[config.mk]
export PLATFORM = asap7
export DESIGN_NAME = systolic_ws_array_db
export DESIGN_NICKNAME = d
export VERILOG_FILES = /design/src/rtl/systolic_ws_array_db.sv
export SDC_FILE = /design/constraint.sdc
export NUM_CORES = 2
export LEC_CHECK = 0
export ABC_CLOCK_PERIOD_IN_PS = 1384
export BUFFER_PORTS_ARGS = -buffer_cell BUFx2_ASAP7_75t_R
export CAP_MARGIN = 20
export CORE_ASPECT_RATIO = 0.9
export CORE_MARGIN = 2
export CORE_UTILIZATION = 60
export CORNER = BC
export CTS_CLUSTER_SIZE = 28
export DETAILED_ROUTE_END_ITERATION = 6
export GPL_TIMING_DRIVEN = 0
export PLACE_DENSITY = 0.79
export SLEW_MARGIN = 20
export SYNTH_ARGS = -nofsm -noshare
export SYNTH_HDL_FRONTEND = slang
export SYNTH_SLANG_ARGS = --single-unit
[constraint.sdc]
# times in ps, capacitances in fF
create_clock -name clk -period 1384 [get_ports clk]
set_input_delay 138.4 -clock clk [delete_from_list [all_inputs] [get_ports clk]]
set_output_delay 138.4 -clock clk [all_outputs]
set_load 0.5 [all_outputs]
[src/rtl/systolic_ws_array_db.sv]
// Weight-stationary ROWS x COLS systolic matrix-vector engine with double-buffered
// weights, built-in activation skew and result deskew, signed/unsigned operands.
module systolic_ws_array_db #(
  parameter int ROWS  = 4,
  parameter int COLS  = 4,
  parameter int IN_W  = 8,
  parameter int ACC_W = 24
) (
  input  logic                      clk,
  input  logic                      rst,
  input  logic                      i_w_vld,
  input  logic [$clog2(ROWS)-1:0]   i_w_row,
  input  logic [COLS*IN_W-1:0]      i_w_data,
  input  logic                      i_w_swap,
  output logic                      o_swap_err,
  input  logic                      i_signed,
  input  logic                      i_a_vld,
  input  logic [ROWS*IN_W-1:0]      i_a_data,
  output logic                      o_y_vld,
  output logic [COLS*ACC_W-1:0]     o_y_data,
  output logic                      o_busy
);
  localparam int CW = $clog2(ROWS + COLS + 2);
  localparam int XW = ACC_W + 2;

  // Product of two IN_W+1 bit signed views covers both modes; the sum wraps mod 2^ACC_W.
  function automatic logic [ACC_W-1:0] mac(input logic [ACC_W-1:0] psum,
                                           input logic [IN_W-1:0]  a,
                                           input logic [IN_W-1:0]  w,
                                           input logic             sgn);
    logic signed [IN_W:0] ax, wx;
    logic signed [XW-1:0] prod;
    ax   = {sgn & a[IN_W-1], a};
    wx   = {sgn & w[IN_W-1], w};
    prod = XW'(ax) * XW'(wx);
    return psum + prod[ACC_W-1:0];
  endfunction

  logic [IN_W-1:0]  wbank [2][ROWS][COLS];
  logic             act;
  logic [CW-1:0]    cnt;
  logic             swap_ok;

  logic [IN_W-1:0]  a_p0 [ROWS][ROWS-1];
  logic [ROWS-2:0]  vld_p0, sgn_p0;
  logic [IN_W-1:0]  lane_a [ROWS];
  logic [ROWS-1:0]  lane_v, lane_s;

  logic [IN_W-1:0]  a_p1    [ROWS][COLS];
  logic [ACC_W-1:0] psum_p1 [ROWS][COLS];
  logic             vld_p1  [ROWS][COLS];
  logic             sgn_p1  [ROWS][COLS];
  logic [IN_W-1:0]  a_in    [ROWS][COLS];
  logic [ACC_W-1:0] p_in    [ROWS][COLS];
  logic             v_in    [ROWS][COLS];
  logic             s_in    [ROWS][COLS];

  logic [ACC_W-1:0] psum_p2 [COLS][COLS-1];
  logic [COLS-2:0]  vld_p2;
  logic [ACC_W-1:0] y_col   [COLS];

  assign swap_ok = i_w_swap && (cnt == '0) && !i_a_vld;
  assign o_busy  = (cnt != '0);

  always_ff @(posedge clk) begin
    if (rst) begin
      act        <= 1'b0;
      cnt        <= '0;
      o_swap_err <= 1'b0;
    end else begin
      o_swap_err <= i_w_swap && !swap_ok;
      if (swap_ok) act <= ~act;
      if (i_a_vld && !o_y_vld)      cnt <= cnt + CW'(1);
      else if (!i_a_vld && o_y_vld) cnt <= cnt - CW'(1);
    end
  end

  // Writes always target the bank that is inactive during this cycle.
  always_ff @(posedge clk) begin
    if (rst) begin
      for (int b = 0; b < 2; b++)
        for (int r = 0; r < ROWS; r++)
          for (int c = 0; c < COLS; c++) wbank[b][r][c] <= '0;
    end else if (i_w_vld) begin
      for (int c = 0; c < COLS; c++) wbank[~act][i_w_row][c] <= i_w_data[c*IN_W +: IN_W];
    end
  end

  // Stage p0: input skew, lane r delayed r cycles
  always_ff @(posedge clk) begin
    if (rst) begin
      vld_p0 <= '0;
      sgn_p0 <= '0;
      for (int r = 0; r < ROWS; r++)
        for (int k = 0; k < ROWS-1; k++) a_p0[r][k] <= '0;
    end else begin
      vld_p0[0] <= i_a_vld;
      if (i_a_vld) begin
        sgn_p0[0] <= i_signed;
        for (int r = 0; r < ROWS; r++) a_p0[r][0] <= i_a_data[r*IN_W +: IN_W];
      end
      for (int k = 1; k < ROWS-1; k++) begin
        vld_p0[k] <= vld_p0[k-1];
        if (vld_p0[k-1]) begin
          sgn_p0[k] <= sgn_p0[k-1];
          for (int r = 0; r < ROWS; r++) a_p0[r][k] <= a_p0[r][k-1];
        end
      end
    end
  end

  always_comb begin
    lane_a[0] = i_a_data[IN_W-1:0];
    lane_v[0] = i_a_vld;
    lane_s[0] = i_signed;
    for (int r = 1; r < ROWS; r++) begin
      lane_a[r] = a_p0[r][r-1];
      lane_v[r] = vld_p0[r-1];
      lane_s[r] = sgn_p0[r-1];
    end
    for (int r = 0; r < ROWS; r++) begin
      a_in[r][0] = lane_a[r];
      v_in[r][0] = lane_v[r];
      s_in[r][0] = lane_s[r];
      for (int c = 1; c < COLS; c++) begin
        a_in[r][c] = a_p1[r][c-1];
        v_in[r][c] = vld_p1[r][c-1];
        s_in[r][c] = sgn_p1[r][c-1];
      end
    end
    for (int c = 0; c < COLS; c++) begin
      p_in[0][c] = '0;
      for (int r = 1; r < ROWS; r++) p_in[r][c] = psum_p1[r-1][c];
    end
  end

  // Stage p1: MAC grid, activations move right and partial sums move down
  always_ff @(posedge clk) begin
    if (rst) begin
      for (int r = 0; r < ROWS; r++)
        for (int c = 0; c < COLS; c++) begin
          vld_p1[r][c]  <= 1'b0;
          sgn_p1[r][c]  <= 1'b0;
          a_p1[r][c]    <= '0;
          psum_p1[r][c] <= '0;
        end
    end else begin
      for (int r = 0; r < ROWS; r++)
        for (int c = 0; c < COLS; c++) begin
          vld_p1[r][c] <= v_in[r][c];
          if (v_in[r][c]) begin
            a_p1[r][c]    <= a_in[r][c];
            sgn_p1[r][c]  <= s_in[r][c];
            psum_p1[r][c] <= mac(p_in[r][c], a_in[r][c], wbank[act][r][c], s_in[r][c]);
          end
        end
    end
  end

  // Stage p2: deskew, column c delayed COLS-1-c cycles
  always_ff @(posedge clk) begin
    if (rst) begin
      vld_p2 <= '0;
      for (int c = 0; c < COLS; c++)
        for (int k = 0; k < COLS-1; k++) psum_p2[c][k] <= '0;
    end else begin
      vld_p2[0] <= vld_p1[ROWS-1][0];
      for (int k = 1; k < COLS-1; k++) vld_p2[k] <= vld_p2[k-1];
      for (int c = 0; c < COLS; c++) begin
        psum_p2[c][0] <= psum_p1[ROWS-1][c];
        for (int k = 1; k < COLS-1; k++) psum_p2[c][k] <= psum_p2[c][k-1];
      end
    end
  end

  always_comb begin
    for (int c = 0; c < COLS-1; c++) y_col[c] = psum_p2[c][COLS-2-c];
    y_col[COLS-1] = psum_p1[ROWS-1][COLS-1];
  end

  // Output register holds its value between result vectors
  always_ff @(posedge clk) begin
    if (rst) begin
      o_y_vld  <= 1'b0;
      o_y_data <= '0;
    end else begin
      o_y_vld <= vld_p2[COLS-2];
      if (vld_p2[COLS-2])
        for (int c = 0; c < COLS; c++) o_y_data[c*ACC_W +: ACC_W] <= y_col[c];
    end
  end
endmodule

==> flow_summary.ini <==
[routing]
drtIter0Drc = 2367
wl_per_cell_um = 2.73
ant_nets = 0
wl_m4_um = 5350
m2_length_um = 10200
wl_um = 32800
drc_errors = 0
num_vias = 94696
viasPerCell = 7.87
first_pass_iters = 7
wl_m3_um = 16100

[worst_setup_path]
crit_path_max_fanout = 10
slowest_stage = FAx1
cpPeakStageDelay_ps = 68
r2r_slack_ps = 190
endpoint_kind = flip-flop
cp.arrival_ps = 1274
r2r-end = psum_p1[1][90]$_SDFFCE_PN0P_
required_ps = 1464
cp-start-kind = flip-flop
crit_top_cell = FAx1
worst-r2r-cell-count = 40
crit_type = reg -> reg

[power_and_ir_drop]
leakage_nw = 1050
p_per_area_nw_per_um2 = 2190
vdd_drop_max_mv = 1.88
design_power_total_mw = 3.13

[layout]
mostFrequentLayoutCells = 1,802 x INVx1, 1,331 x NOR2x1, 1,008 x DFFHQNx1
utilization_pct = 63.1
nets = 12461
area_delta_synth_final_pct = 4.36
nFillCells = 11257
finalNonFillerCells = 12030
regArea_um2 = 294
final_common_cell = INVx1
n_antenna_cell = 0
drive_above_1_share_pct = 36.3
multi_input_area_um2 = 948

[sta]
tns_ps = 0
hold_viol = 0
timing.final.crit_share_pct = 86.3
maxSlewViolCount = 0
max_slew.worst_pin.slew_ps = 163
setup_viol = 0
layout_min_cycle_time_ps = 1194
clock_skew_ps = 11.4
fin_ws_ps = 190
relSlewSlack_pct = 49.1
max_clock_freq_mhz = 837
rsz0062_at_grt = false

[cts]
clock-sinks = 1008
cts_tree = done
cts_buffer_depth = 3
ctsHoldBuffers = 0
cts_setup_buffers = 0
cts_resized = 0
cts_htree_levels = 2
insertion_delay_ps = 85
numCtsBuffers = 52
cts-root-buf = BUFx16f
clkTransAtPathRegs_ps = 17

[logic_synthesis]
yosys_warnings = 1
ys_types = 50
synth-seq-cells = 1008
syn_inst = 11267
ys.flop_type = DFFHQNx1
yosysSeqAreaShare_pct = 21.4
syn-mean-instance-area_um2 = 0.122
async_flop_share_pct = 0
netlist_area_um2 = 1370
syn_nets = 12243

[global_routing]
grt_pass1_wl_um = 48800
grt.total_usage_pct = 14.3
grt_start_max_net_pins = 29
grt_pass1_vias = 86519
overflow = 0

[hold_path]
whs_path_depth = 1
min_path_type = reg -> reg
worstHoldEndpoint = psum_p2[0][118]$_SDFF_PP0_
hold_start = psum_p2[0][142]$_SDFF_PP0_

[floorplanning]
die_y_um = 49.3
die_x_um = 54.4
row_count = 167
start_util_pct = 60.5
core_area_um2 = 2270
io_pins = 171
dieArea_um2 = 2680

[place]
place_inst = 11934
gp_congestion = 0.640
dpl_worst_slack_ps = 199
dp_hpwl_um = 27500
io_buffer_count = 164

[flow_run]
maxCapViolCount = 0

[status]
status = completed
power breakdown:
part,switching [mW],internal [mW],total (mW)
Combinational,0.519,0.399,0.918
Clock,0.440,0.610,1.05
Sequential,0.0288,1.14,1.17
layout make-up:
type	instances	share of cell area, %
multi-input cells	7785	66.3
flip-flops and latches	1008	20.6
inverters	1805	5.52
plain buffers	669	3.49
clock buffers	73	1.90
well taps	503	1.03
repair buffers	164	0.836
clock inverters	23	0.412
registers in the layout, indices dropped and copies added, names as in the netlist, named ones only:
name	cells
psum_p1	335
wbank	256
psum_p2	144
a_p1	96
o_y_data	96
a_p0	48
sgn_p1	12
vld_p1	5
cnt	4
sgn_p0	3
vld_p0	3
vld_p2	2
act	1
o_swap_err	1
o_y_vld	1
synth_stat cells (14+ instances only):
| cell | n | share of area (%) |
|---|---|---|
| INVx1 | 1802 | 5.8 |
| NOR2x1 | 1331 | 8.5 |
| DFFHQNx1 | 1008 | 21 |
| XNOR2x2 | 973 | 11 |
| FAx1 | 904 | 13 |
| NAND2x1 | 667 | 4.3 |
| BUFx2 | 639 | 3.4 |
| AO21x1 | 483 | 3.1 |
| MAJx2 | 439 | 4.2 |
| OA211x2 | 438 | 3.7 |
| AND2x2 | 414 | 2.6 |
| OR2x2 | 397 | 2.5 |
| OA21x2 | 257 | 1.9 |
| XOR2x2 | 254 | 3.0 |
| OR3x1 | 217 | 1.4 |
| OAI21x1 | 148 | 1.3 |
| AND3x1 | 147 | 0.94 |
| AND4x1 | 96 | 0.71 |
| OAI22x1 | 91 | 0.97 |
| OR4x1 | 84 | 0.63 |
| AO32x1 | 77 | 0.66 |
| AOI21x1 | 68 | 0.58 |
| AO22x1 | 45 | 0.43 |
| AND5x1 | 39 | 0.33 |
| NOR3x1 | 26 | 0.30 |
| OR5x1 | 22 | 0.19 |
| BUFx3 | 20 | 0.13 |
| AO221x1 | 19 | 0.20 |
| NAND3x1 | 19 | 0.22 |
| OA22x2 | 17 | 0.18 |
| OA33x2 | 17 | 0.18 |
| XNOR2x1 | 17 | 0.22 |
| AOI211x1 | 16 | 0.20 |
| OA31x2 | 16 | 0.26 |
| AOI22x1 | 14 | 0.15 |
critical path, delay by kind of cell (launching register included):
kind	cells	cell delay, ps
compound gates	7	143
xor+xnor	1	34
fa+ha+maj	11	392
buf+inv	14	377
flops	1	50
simple gates	7	147
worst max-delay path by stage:
stage	to	slack, ps
6_report	psum_p1[1][90]$_SDFFCE_PN0P_	190
4_1_cts	psum_p1[1][90]$_SDFFCE_PN0P_	204
5_1_grt	psum_p1[1][90]$_SDFFCE_PN0P_	166
3_5_place_dp	psum_p1[1][90]$_SDFFCE_PN0P_	199
3_3_place_gp	psum_p1[1][90]$_SDFFCE_PN0P_	213
2_1_floorplan	psum_p1[0][185]$_SDFFCE_PN0P_	383
logic make-up after synthesis:
kind of cell               Yosys count  synth area share, %
AOI/OAI and AO/OA                 1737                 14.2
xor gates and xnor gates          1244                 14.6
adders and majority gates         1343                 17.7
buffers and inverters             2474                 9.40
DFF                               1008                 21.4
and+or+nand+nor                   3461                 22.7
layer usage:
layer  vias up  part of all wire [%]  track usage [%]
M1       34054                     -                -
M2       53084                    31             30.8
M3        6942                    49             29.6
M4         576                    16             6.23
M5          32                   3.5             3.21
M6           8                 0.091           0.0341
M7           -                 0.061           0.0719
through the flow:
stage / hold WS, ps / instance area (um^2)
global placement: 30.4 / 1400
CTS: 27.5 / 1430
detailed placement: 30.3 / 1400
floorplan: 29.9 / 1370
finish: 26.9 / 1430
global route: 27.9 / 1430
No activity file was read; power rests on OpenSTA's default activity.
